`src/rtl/spi_pkg.sv`:
```
// Shared SPI definitions: word width, slave FSM states and the command-byte field layout
// decoded by the downstream command state machine.
package spi_pkg;

    localparam int SPI_WORD_WIDTH = 8;

    typedef enum logic {
        SPI_STATE_IDLE   = 1'b0,
        SPI_STATE_ACTIVE = 1'b1
    } spi_state_e;

    localparam int SPI_CMD_CH_LSB       = 0;
    localparam int SPI_CMD_CH_MSB       = 3;
    localparam int SPI_CMD_SEL_DUTY_BIT = 4;
    localparam int SPI_CMD_WRITE_BIT    = 5;

    typedef struct packed {
        logic [1:0] rsvd;
        logic       write;
        logic       sel_duty;
        logic [3:0] ch;
    } spi_cmd_t;

    function automatic spi_cmd_t spi_decode_cmd(input logic [SPI_WORD_WIDTH-1:0] cmd_byte);
        spi_cmd_t cmd;
        cmd.rsvd     = cmd_byte[7:6];
        cmd.write    = cmd_byte[SPI_CMD_WRITE_BIT];
        cmd.sel_duty = cmd_byte[SPI_CMD_SEL_DUTY_BIT];
        cmd.ch       = cmd_byte[SPI_CMD_CH_MSB:SPI_CMD_CH_LSB];
        return cmd;
    endfunction

endpackage

```
`src/rtl/pin_sync_edge.sv`:
```
// Multi-flop synchronizer for an asynchronous pin followed by an edge-detect flop; the level
// and both edge strobes are registered so they line up in the same cycle.
module pin_sync_edge #(
    parameter int STAGES = 2
) (
    input  logic clk,
    input  logic rst,
    input  logic pin,
    output logic q,
    output logic rise,
    output logic fall
);

    logic [STAGES-1:0] sync_q, sync_d;
    logic              lvl_q, lvl_d;
    logic              rise_q, rise_d;
    logic              fall_q, fall_d;

    // next-state: shift the pin in, then compare the synchronized level to its last value
    always_comb begin
        sync_d = {sync_q[STAGES-2:0], pin};
        lvl_d  = sync_q[STAGES-1];
        rise_d = sync_q[STAGES-1] & ~lvl_q;
        fall_d = ~sync_q[STAGES-1] & lvl_q;
    end

    // state registers with synchronous reset
    always_ff @(posedge clk) begin
        if (rst) begin
            sync_q <= '0;
            lvl_q  <= 1'b0;
            rise_q <= 1'b0;
            fall_q <= 1'b0;
        end else begin
            sync_q <= sync_d;
            lvl_q  <= lvl_d;
            rise_q <= rise_d;
            fall_q <= fall_d;
        end
    end

    assign q    = lvl_q;
    assign rise = rise_q;
    assign fall = fall_q;

endmodule

```
`src/rtl/spi_byte_slave.sv`:
```
// SPI mode-0 MSB-first byte slave: oversampled pins, receive word strobe and transmit shifter
// fed by the command state machine.
module spi_byte_slave
    import spi_pkg::*;
#(
    parameter int WIDTH       = SPI_WORD_WIDTH,
    parameter int SYNC_STAGES = 2
) (
    input  logic             clk,
    input  logic             rst,
    input  logic             sclk,
    input  logic             ss,
    input  logic             mosi,
    output logic             miso,
    output logic             rx_byte_available,
    output logic [WIDTH-1:0] rx_byte,
    output logic             tx_ready_to_write,
    input  logic [WIDTH-1:0] tx_byte,
    output logic             rx_overrun
);

    localparam int CNT_W = (WIDTH > 2) ? $clog2(WIDTH) : 1;
    localparam logic [CNT_W-1:0] CNT_LAST = CNT_W'(WIDTH - 1);

    logic sclk_s, sclk_rise, sclk_fall;
    logic ss_s, ss_rise_unused, ss_fall;
    logic mosi_s, mosi_rise_unused, mosi_fall_unused;
    logic sclk_s_unused;

    pin_sync_edge #(.STAGES(SYNC_STAGES)) u_sync_sclk (
        .clk(clk), .rst(rst), .pin(sclk), .q(sclk_s), .rise(sclk_rise), .fall(sclk_fall)
    );

    pin_sync_edge #(.STAGES(SYNC_STAGES)) u_sync_ss (
        .clk(clk), .rst(rst), .pin(ss), .q(ss_s), .rise(ss_rise_unused), .fall(ss_fall)
    );

    pin_sync_edge #(.STAGES(SYNC_STAGES)) u_sync_mosi (
        .clk(clk), .rst(rst), .pin(mosi), .q(mosi_s), .rise(mosi_rise_unused),
        .fall(mosi_fall_unused)
    );

    assign sclk_s_unused = sclk_s;

    spi_state_e       state_q, state_d;
    logic [CNT_W-1:0] bit_cnt_q, bit_cnt_d;
    logic [WIDTH-1:0] rx_shift_q, rx_shift_d;
    logic [WIDTH-1:0] tx_shift_q, tx_shift_d;
    logic [WIDTH-1:0] rx_byte_q, rx_byte_d;
    logic             rx_avail_q, rx_avail_d;
    logic             tx_ready_q, tx_ready_d;
    logic             miso_q, miso_d;
    logic             rx_overrun_q, rx_overrun_d;
    logic [WIDTH-1:0] rx_assembled_s;

    assign rx_assembled_s = {rx_shift_q[WIDTH-2:0], mosi_s};

    // FSM next-state: ss deassertion has priority over any clock edge seen in the same cycle
    always_comb begin
        state_d      = state_q;
        bit_cnt_d    = bit_cnt_q;
        rx_shift_d   = rx_shift_q;
        tx_shift_d   = tx_shift_q;
        rx_byte_d    = rx_byte_q;
        rx_avail_d   = 1'b0;
        tx_ready_d   = 1'b0;
        miso_d       = miso_q;
        rx_overrun_d = rx_overrun_q;
        case (state_q)
            SPI_STATE_IDLE: begin
                miso_d = 1'b0;
                if (ss_fall) begin
                    state_d    = SPI_STATE_ACTIVE;
                    tx_shift_d = tx_byte;
                    bit_cnt_d  = '0;
                    miso_d     = tx_byte[WIDTH-1];
                end else begin
                    state_d = SPI_STATE_IDLE;
                end
            end
            SPI_STATE_ACTIVE: begin
                if (ss_s) begin
                    // a partial word is dropped and flagged; a boundary exit is a clean end
                    state_d   = SPI_STATE_IDLE;
                    miso_d    = 1'b0;
                    bit_cnt_d = '0;
                    if (bit_cnt_q != '0) begin
                        rx_overrun_d = 1'b1;
                    end else begin
                        rx_overrun_d = rx_overrun_q;
                    end
                end else if (sclk_rise) begin
                    rx_shift_d = rx_assembled_s;
                    if (bit_cnt_q == CNT_LAST) begin
                        rx_byte_d  = rx_assembled_s;
                        rx_avail_d = 1'b1;
                        tx_ready_d = 1'b1;
                        bit_cnt_d  = '0;
                    end else begin
                        bit_cnt_d = bit_cnt_q + CNT_W'(1);
                    end
                end else if (sclk_fall) begin
                    // the fall after a completed word loads the next tx word
                    if (bit_cnt_q == '0) begin
                        tx_shift_d = tx_byte;
                        miso_d     = tx_byte[WIDTH-1];
                    end else begin
                        tx_shift_d = {tx_shift_q[WIDTH-2:0], 1'b0};
                        miso_d     = tx_shift_q[WIDTH-2];
                    end
                end else begin
                    state_d = SPI_STATE_ACTIVE;
                end
            end
            default: begin
                state_d   = SPI_STATE_IDLE;
                miso_d    = 1'b0;
                bit_cnt_d = '0;
            end
        endcase
    end

    // FSM and datapath registers with synchronous reset
    always_ff @(posedge clk) begin
        if (rst) begin
            state_q      <= SPI_STATE_IDLE;
            bit_cnt_q    <= '0;
            rx_shift_q   <= '0;
            tx_shift_q   <= '0;
            rx_byte_q    <= '0;
            rx_avail_q   <= 1'b0;
            tx_ready_q   <= 1'b0;
            miso_q       <= 1'b0;
            rx_overrun_q <= 1'b0;
        end else begin
            state_q      <= state_d;
            bit_cnt_q    <= bit_cnt_d;
            rx_shift_q   <= rx_shift_d;
            tx_shift_q   <= tx_shift_d;
            rx_byte_q    <= rx_byte_d;
            rx_avail_q   <= rx_avail_d;
            tx_ready_q   <= tx_ready_d;
            miso_q       <= miso_d;
            rx_overrun_q <= rx_overrun_d;
        end
    end

    assign miso              = miso_q;
    assign rx_byte_available = rx_avail_q;
    assign rx_byte           = rx_byte_q;
    assign tx_ready_to_write = tx_ready_q;
    assign rx_overrun        = rx_overrun_q;

endmodule

```
`config.mk`:
```
export PLATFORM = ihp-sg13g2
export DESIGN_NAME = spi_byte_slave
export DESIGN_NICKNAME = d
export VERILOG_FILES = /design/src/rtl/spi_pkg.sv /design/src/rtl/pin_sync_edge.sv /design/src/rtl/spi_byte_slave.sv
export SDC_FILE = /design/constraint.sdc
export NUM_CORES = 1
export LEC_CHECK = 0
export BUFFER_PORTS_ARGS = -buffer_cell sg13g2_buf_2
export CAP_MARGIN = 0
export CELL_PAD_IN_SITES_DETAIL_PLACEMENT = 1
export CELL_PAD_IN_SITES_GLOBAL_PLACEMENT = 2
export CORE_MARGIN = 20
export CORE_UTILIZATION = 40
export CTS_BUF_LIST = sg13g2_buf_4
export DETAILED_ROUTE_END_ITERATION = 12
export PLACE_DENSITY = 0.93
export SYNTH_ARGS = -nofsm -noshare
export SYNTH_HDL_FRONTEND = slang
export SYNTH_HIERARCHICAL = 1
export SYNTH_SLANG_ARGS = --single-unit
```
`constraint.sdc`:
```
create_clock -name clk -period 1.4 [get_ports clk]
set_clock_uncertainty 0.1 [all_clocks]
set_input_delay 0.07 -clock clk [delete_from_list [all_inputs] [get_ports clk]]
set_output_delay 0.07 -clock clk [all_outputs]
set_load 0.05 [all_outputs]
```
======== Word level (Yosys, flattened, before mapping) ========
Cells that the tools add are included.
storage, ports and cells
  input port bits ......................... 13
  word-level logic and storage cells ...... 65
  bits in registers ....................... 41
  output and inout port bits .............. 12
operators by class
  eq/ne operators ......................... 8
  bitwise operators ....................... 9
  add/sub/neg operators ................... 1
  reduce and logical (&&, ||, !) cells .... 9
  mux-type cells .......................... 21
operators by type and width
  cell                                            count
  two-way mux 7 bit                               5
  one-hot mux 7 bit (2 select lines)              1
  two-way mux 3 bit                               4
  two-way mux 1 bit                               8
  AND reduction 4 bit                             2
  != test 3 x 1 -> 1 bit (second input constant)  2
  NOT 1 bit                                       6
  one-hot mux 3 bit (2 select lines)              1
  AND reduction 3 bit                             2
  != test 2 x 1 -> 1 bit (second input constant)  2
  != test 2 bit (second input constant)           2
  one-hot mux 1 bit (2 select lines)              2
  AND reduction 2 bit                             2
  OR reduction 4 bit                              1
  adder 3 x 1 -> 3 bit (second input constant)    1
  AND 1 bit                                       3
  equality test 3 bit (second input constant)     1
  zero test 3 bit                                 1
  != test 3 x 2 -> 1 bit (second input constant)  1
  nonzero test 3 bit                              1

======== Longest topological paths before layout ========
Gate-level depths: netlist of the first run.
  word-level depth ........................ 6
  depth in mapped cells ................... 6
  mapped depth without buffers ............ 4

======== Modules after synthesis ========
The synthesis of the first run kept the hierarchy.
modules (own cells, without submodules)
  module          area each (sq um)  sequential area each (sq um)  cells an instance  times used
  spi_byte_slave  2543.7             1420.7                        152                1
  pin_sync_edge   306.6              244.9                         12                 3

======== Worst setup path after synthesis of the first run ========
Ideal clock, no wire load.
  path kind ............................... register to register
  from .................................... register state_q
  to ...................................... register tx_shift_q[0]
  stages on the path, launching flop included .. 7
  library setup time ...................... 123 ps
  arrival ................................. 750 ps
  period minus slack after synthesis ...... 973 ps
  required time ........................... 1177 ps
  path slack .............................. 427 ps
  buffers on the path ..................... 2
  path through ............................ dfrbpq_1 > buf_16 > nand2b_2 > o21ai_1 > buf_4 > nand3_1 > a21oi_1
on the way
  longest elaborated chain between the ends .. 3
  elaborated cells between the ends (all ways) .. 7
  those cells by class .................... eq/ne (4); mux (1); bitwise (1); reduce/logical (1)
RTL lines
  what                              RTL line               source
  start, declared                   spi_byte_slave.sv:45   spi_state_e state_q, state_d;
  start signal, assigned            spi_byte_slave.sv:136  state_q <= state_d;
  NOT 1 bit (no line)               n/a
  != test 2 x 1 -> 1 bit (no line)  n/a
  AND reduction 4 bit (no line)     n/a
  end signal, assigned              spi_byte_slave.sv:139  tx_shift_q <= tx_shift_d;
  end, declared                     spi_byte_slave.sv:48   logic [WIDTH-1:0] tx_shift_q, tx_shift_d;
Several ways; a longest one is shown, not always the timed one.
A chain may end at the register's enable or synchronous reset.

======== Worst setup path in the final report of the first run ========
  from .................................... register state_q
  to ...................................... register bit_cnt_q[1]
on the way
  longest elaborated chain between the ends .. 3
  elaborated cells between the ends (all ways) .. 5
  those cells by class .................... eq/ne (2); mux (1); bitwise (1); reduce/logical (1)
RTL lines
  what                              RTL line               source
  NOT 1 bit (no line)               n/a
  != test 2 x 1 -> 1 bit (no line)  n/a
  AND reduction 2 bit (no line)     n/a
  end signal, assigned              spi_byte_slave.sv:137  bit_cnt_q <= bit_cnt_d;
  end, declared                     spi_byte_slave.sv:46   logic [CNT_W-1:0] bit_cnt_q, bit_cnt_d;
Several ways; a longest one is shown, not always the timed one.

==> flow_summary.ini, run 1 <==
[placed_design]
hpwl_mm = 3.89
numPortBuffers = 24
dp.cells = 243
pre_cts_slack_ps = 206
gp_congestion = 0.503

[power]
p_clk_share_pct = 23.6
switching_power_uw = 313
power.share.switching_pct = 14.2
p_leak_uw = 0.229
vdd_ir_drop_max_v = 0.00559
power.share.combinational_pct = 3.5
power_density_nw_per_um2 = 544
seqPwrFrac_pct = 72.8
p_int_uw = 1890

[timing]
fanout_violations = 0
max_freq_mhz = 830
setup_tns_ps = 0
worst_pin_slew_ps = 267
rsz0062_at_grt = no
slew_headroom_pct = 89.3
hold_ws_ps = 49.3
hold_viol = 0
postLayoutSetupSlackWorst_ps = 196
min_period_over_period_pct = 86.0
period_needed_ps = 1200
setup_viol = 0
maxSlewViolCount = 0

[clock_network]
clock_latency_ps = 230
post_cts_resized = 0
h-tree-depth = 3
cts_buffers = 9
cts_setup_buffers = 0
clockRootBuffer = buf_4
cts_max_path_buffers = 2
clkTransAtPathRegs_ps = 40
cts_tree = done
cts_sinks = 41

[drt]
via_count = 1350
ant_nets = 0
dr.first_iter.drc_count = 40
drt-vias-per-instance = 5.02
wirelength_mm = 5.33
first_pass_iters = 3
drcViolationCount = 0
avgRoutedWirePerCell_um = 19.8

[floorplanning]
start_util_pct = 41.9
rows = 23
io_pins = 25
design.core.area_um2 = 7850
die_h_um = 131
taps = 0
fp.dieArea_um2 = 17100
die-width_um = 131

[min_path]
hp-class = input pin to register
whs_path_depth = 5
hold_path.startpoint = tx_byte[7]
min_to = miso

[final_layout]
fin_nets = 277
fin_cells = 269
diodes = 0
area_growth_pct = 23.2
layout-drive-gt1-share_pct = 15.6

[global_route]
grtUsageTotal_pct = 4.75
overflow = 0
grt_pass1_wl_mm = 8.98
grt_pass1_vias = 1536
grt_max_degree = 9
grt_antenna_before_repair = 0

[setup_path]
r2r_slack_ps = 200
critPathBufInv = 1
crit_family = simple AND/OR/NAND/NOR gates
required_ps = 1400
critPathMaxFanout = 8
path_class = register to register
reg2reg_depth = 5
startpoint_type = register
timing.rr.start = state_q
worst_path_largest_cell_delay_ps = 220
crit_path_end_kind = register
path_cells = buf_1 > nor2b_2 > and2_1 > nand3b_1 > a21oi_1
timing.rr.end = bit_cnt_q[1]
slowest_stage = and2_1
crit_arrival_ps = 1210

[status]
status = finished, final reports clean

[synth]
synth_area_um2 = 3280
postSynthAreaPerCell_um2 = 18.1
ys_warn_count = 6
syn_inst = 181

[run]
maxCapViolations = 0
through the flow:
step / total power, µW / util (%) / cell area (µm²)
floorplan: 1660 / - / 3550
global placement: 1680 / 47.3 / 3710
detailed placement: 1680 / 47.3 / 3710
CTS: 2230 / 51.6 / 4050
global route: 2280 / 51.6 / 4050
finish: 2200 / 51.6 / 4050
flip-flops by register name, summed over array words and instances, names as in the netlist, 2 cells and up:
name and flops:
tx_shift_q 7, bit_cnt_q 3, u_sync_sclk/sync_q 2, rx_shift_q 7, rx_byte 8, u_sync_ss/sync_q 2, u_sync_mosi/sync_q 2
power by group through the flow:
stage          Combinational (µW)  Sequential, µW  Clock (µW)
2_1_floorplan                39.0            1620           0
3_3_place_gp                 58.8            1620           0
3_5_place_dp                 59.3            1620           0
4_1_cts                      76.5            1600         550
5_1_grt                      88.2            1600         594
6_report                     77.9            1600         521
routing by layer:
metal   global-route usage, %  routed length [µm]  up-vias
Metal5                      0                   0        -
Metal4                      0                  18        0
Metal3                   7.48                2290        4
Metal2                   12.1                3020      589
Metal1                      -                   -      757
worst min-delay path, cell delays in order:
cell and delay [ps]:
buf_2 60, inv_1 40, a21oi_1 30, a22oi_1 90, nor3_1 60
repair_timing:
item,CTS,global route
hold endpoints to repair,10,0
hold buffers,10,0
setup endpoints to repair,0,0
worst max-delay path by stage:
stage / slack [ps] / cells after the start / endpoint / startpoint
3_5_place_dp: 210 / 5 / bit_cnt_q[1] / state_q
6_report: 200 / 5 / bit_cnt_q[1] / state_q
2_1_floorplan: 430 / 6 / tx_shift_q[0] / state_q
4_1_cts: 190 / 5 / bit_cnt_q[1] / state_q
5_1_grt: 90 / 5 / bit_cnt_q[1] / state_q
3_3_place_gp: 240 / 5 / bit_cnt_q[1] / state_q
layout make-up:
class                      count  area, µm²
clock buffer                   9        131
clock inverter                 7       38.1
fill                         533       3800
inverter                       5       27.2
multi-input combinational    121       1080
sequential                    41       2010
tie                           41        298
timing repair buffer          45        461
placed cells by master (no fill, tap or decap), types with 2 or more instances in the layout:
cell type and instances:
tiehi 41, o21ai_1 11, buf_2 24, nor2_1 4, nand2b_2 2, a22oi_1 2, dfrbpq_1 41, buf_4 9
dlygate4sd3_1 10, nor2b_2 4, nand2_1 37, inv_1 12, nand3b_1 3, nor3_1 4, nor2b_1 7, a21oi_1 33
and2_1 5, buf_1 11
Power figures use the tool's default switching activity.
==> run 2: changes to the inputs <==
Settings changed: CORE_UTILIZATION 40 to 35, CTS_BUF_LIST sg13g2_buf_4 to sg13g2_buf_16, PLACE_DENSITY 0.93 to 0.87.
Clock period 1.4 ns to 1.1 ns, I/O delays scaled along.
==> run 2 against run 1 <==
First-iteration DRC count up 63%. Utilization down 1.4 points. Setup slack worse by 120 ps. Global-route usage down 0.42 points. Final cell count up 2.2%.
==> flow_summary.ini, run 2 (synthesized netlist as in run 1, its figures left out) <==
[status]
status = finished, final reports clean

[final_layout]
final_area_um2 = 4390
area_growth_pct = 33.7
fin_nets = 283
layout-drive-gt1-share_pct = 17.1
diodes = 0
layout_commonest_cell = tiehi
layout_common_cells = tiehi (41), dfrbpq_1 (40), nand2_1 (37)
largest_register_ffs = 8

[clock_network]
clockRootBuffer = buf_16
cts_buffers = 9
clock_latency_ps = 160
cts_max_path_buffers = 2
cts_tree = done
h-tree-depth = 3
clkTransAtPathRegs_ps = 20
cts_sinks = 41

[floorplanning]
die_h_um = 137
rows = 24
taps = 0
design.core.area_um2 = 8750
fp.dieArea_um2 = 18700
start_util_pct = 37.5
io_pins = 25
die-width_um = 137

[run]
maxCapViolations = 0

[global_route]
grtUsageTotal_pct = 4.33
overflow = 0
grt_pass1_wl_mm = 9.01
grt_pass1_vias = 1458
grt_max_degree = 9
grt_antenna_before_repair = 0

[setup_path]
path_class = register to register
required_ps = 1030
reg2reg_depth = 5
crit_path_end_kind = register
critPathMaxFanout = 6
startpoint_type = register
crit_arrival_ps = 960

[min_path]
whs_path_depth = 3
hp-class = input pin to register

[timing]
postLayoutSetupSlackWorst_ps = 71.5
fanout_violations = 0
hold_viol = 0
worst_pin_slew_ps = 271
maxSlewViolCount = 0
setup_viol = 0
period_needed_ps = 1030
slew_headroom_pct = 89.2
min_period_over_period_pct = 93.5
max_freq_mhz = 972

[placed_design]
pre_cts_slack_ps = 16.7
gp_congestion = 0.490
numPortBuffers = 24
dpl_cell_area_um2 = 3750
hpwl_mm = 4.24

[power]
switching_power_uw = 546
p_leak_uw = 0.273
vdd_ir_drop_max_v = 0.00754
power.share.combinational_pct = 2.6
p_int_uw = 3300
power.share.switching_pct = 14.2
power_density_nw_per_um2 = 877
p_clk_share_pct = 44.0
seqPwrFrac_pct = 53.3

[drt]
drt-vias-per-instance = 4.99
wirelength_mm = 5.63
drcViolationCount = 0
first_pass_iters = 4
via_count = 1373
ant_nets = 0
avgRoutedWirePerCell_um = 20.5
dr.first_iter.drc_count = 65
-- run 2: cell types whose count changed in the layout (fill, tap and decap cells not counted), sizes merged --
cell,delta
buf,+6
-- run 2: routing by layer --
metal   wire length, µm  GRT usage, %  up-vias
Metal5                0             0        -
Metal4               10             0        0
Metal3             2340          6.16        4
Metal2             3270          11.9      594
Metal1                -             -      775
-- run 2: worst paths after layout --
| check | start | end | slack [ps] |
|---|---|---|---|
| worst max-delay path | state_q | tx_shift_q[0] | 70 |
| worst min-delay path | tx_byte[6] | tx_shift_q[6] | 40 |
| worst max register to register | state_q | tx_shift_q[0] | 70 |
| worst min register to register | u_sync_ss/sync_q[1] | u_sync_ss/fall | 150 |
-- run 2: area by class of cell --
class | instances | area, µm²
Multi-Input combinational cell | 121 | 1080
Sequential cell | 41 | 2010
Clock inverter | 7 | 38.1
Clock buffer | 9 | 408
Inverter | 5 | 27.2
Tie cell | 41 | 298
Timing Repair Buffer | 51 | 526
Fill cell | 597 | 4360
-- run 2: through the flow --
stage | setup TNS (ps) | hold WS (ps) | power [µW] | std cells | util [%]
after detailed placement | 0 | 111 | 2140 | 245 | 42.8
after global placement | 0 | 108 | 2140 | 245 | 42.8
after CTS | 0 | 38.2 | 3890 | 271 | 49.8
final | 0 | 38.8 | 3850 | 275 | 50.2
after floorplan | 0 | 5.40 | 2120 | 218 | -
after global routing | -60.4 | 70.2 | 3960 | 275 | 50.2
-- run 2: power groups by stage --
| stage | Sequential, µW | Clock (µW) | Combinational [µW] |
|---|---|---|---|
| after floorplan | 2070 | 0 | 49.6 |
| after CTS | 2050 | 1740 | 98.3 |
| after global routing | 2050 | 1790 | 113 |
| final | 2050 | 1700 | 102 |
| after global placement | 2070 | 0 | 75.8 |
| after detailed placement | 2070 | 0 | 76.5 |
-- run 2: what timing repair did --
action,in CTS,in global routing
setup buffers,0,4
hold buffers,10,0
setup endpoints to repair,0,8
gates resized for setup,0,2
hold endpoints to repair,12,0
-- run 2: critical path: stages (launching register included) --
cell and delay [ps]:
dfrbpq_1 220, buf_1 140, inv_1 50, a22oi_1 220, nand2_1 100, a21oi_1 70
==> run 3: changes to the inputs <==
Settings changed: REMOVE_ABC_BUFFERS set to 1, SLEW_MARGIN set to 20.
==> run 3 against run 2 <==
Power is 0.38% higher. Sequential power barely moved. Final area rose by 0.41%. Via count is 0.73% lower. Register-to-register slack about the same. Critical endpoint is now rx_byte[1]. Highest routed layer unchanged.
==> flow_summary.ini, run 3 (synthesized netlist as in run 1, its figures left out) <==
[final_layout]
layout-drive-gt1-share_pct = 19.2
diodes = 0
area_growth_pct = 34.3
final-seq-area_um2 = 2010
layout_commonest_cell = tiehi
multi_input_area_um2 = 1090
final_area_um2 = 4410
layout_common_cells = tiehi (41), dfrbpq_1 (38), nand2_1 (37)
fin_nets = 284
largest_register_ffs = 8
fin_cells = 276
fillers = 591

[timing]
postLayoutSetupSlackWorst_ps = 75.7
max_freq_mhz = 976
slew_headroom_pct = 89.7
rsz0062_at_grt = no
period_needed_ps = 1020
setup_tns_ps = 0
min_period_over_period_pct = 93.1
hold_viol = 0
maxSlewViolCount = 0
fanout_violations = 0
worst_pin_slew_ps = 259
hold_ws_ps = 38.6
setup_viol = 0

[clock_network]
clockRootBuffer = buf_16
cts_max_path_buffers = 2
clkTransAtPathRegs_ps = 20
cts_sinks = 41
cts_tree = done
clock_latency_ps = 160
cts_buffers = 9
h-tree-depth = 3

[global_route]
grt_busiest_layer = Metal2
grt_antenna_before_repair = 0
metal2_usage_pct = 12.3
grtUsageTotal_pct = 4.54
overflow = 0
grt_max_degree = 9
grt_pass1_wl_mm = 9.32
gr-usage-metal3_pct = 6.61
grt_pass1_vias = 1521
metal4_usage_pct = 0

[setup_path]
path_class = register to register
startpoint_type = register
required_ps = 1040
critPathMaxFanout = 7
crit_arrival_ps = 960
r2r_slack_ps = 80
worstSetupStartpoint = bit_cnt_q[1]
timing.rr.end = rx_byte[1]
crit_end = rx_byte[1]
crit_path_end_kind = register
reg2reg_depth = 5
timing.rr.start = bit_cnt_q[1]

[drt]
drcViolationCount = 0
wl_metal2_mm = 3.35
via_count = 1363
wl_metal4_um = 21
wl_metal3_mm = 2.26
drt-vias-per-instance = 4.94
wirelength_mm = 5.63
ant_nets = 0
dr.first_iter.drc_count = 38
avgRoutedWirePerCell_um = 20.4
first_pass_iters = 4

[floorplanning]
taps = 0
fp.dieArea_um2 = 18700
start_util_pct = 37.5
io_pins = 25
design.core.area_um2 = 8750
die-width_um = 137
rows = 24
die_h_um = 137

[min_path]
hp-class = input pin to register

[placed_design]
numPortBuffers = 24
gp_congestion = 0.486
pre_cts_slack_ps = 16.8
hpwl_mm = 4.08
dp.cells = 246
dpl_cell_area_um2 = 3740

[power]
p_leak_uw = 0.274
vdd_ir_drop_max_v = 0.00519
power_density_nw_per_um2 = 877

[status]
status = finished, final reports clean

[run]
maxCapViolations = 0
## run 3: cell types whose count changed in the layout (fill, tap and decap cells not counted), sizes merged
cell,previous run,this run
buf,50,51
## run 3: power breakdown
group          internal [µW]  switching [µW]
Clock                   1210             503
Sequential              2050            6.81
Combinational           51.2            50.2
Total                   3300             560
## run 3: worst min path at each step
stage / end / depth (start not counted) / slack, ps / from
after global routing: tx_shift_q[6] / 3 / 50 / tx_byte[6]
after detailed placement: u_sync_mosi/sync_q[0] / 2 / 110 / mosi
final: tx_shift_q[6] / 3 / 40 / tx_byte[6]
after CTS: tx_shift_q[6] / 3 / 30 / tx_byte[6]
after floorplan: u_sync_mosi/q / 1 / 5 / rst
after global placement: u_sync_mosi/sync_q[0] / 2 / 110 / mosi
## run 3: cell type report
cell class	count	share of cell area, %
inverters	5	0.617
clock buffers	9	9.26
clock inverters	7	0.864
multi-input cells	121	24.7
tie cells	41	6.75
repair buffers	52	12.2
flip-flops and latches	41	45.7
## run 3: critical path, cell delays in order, from the launching register on
cell      delay [ps]
dfrbpq_1         220
nand4_1          150
or2_2            180
buf_2            120
nand2_1           60
a21oi_1           60
## run 3: routing by layer
layer   up-vias  part of all wire (%)
Metal5        -                     0
Metal4        0                  0.37
Metal3        2                    40
Metal2      584                    59
Metal1      777                     -
## run 3: per-stage QoR
stage	util, %	total power (µW)
floorplan	-	2100
global placement	42.7	2140
detailed placement	42.7	2140
CTS	49.7	3890
global route	50.4	3970
finish	50.4	3860
## run 3: timing repair
item                                    in CTS  in global routing
endpoints found under the setup margin       0                 18
hold buffers                                10                  0
setup buffers                                0                  4
gates resized for setup                      0                  8
endpoints found under the hold margin       11                  0
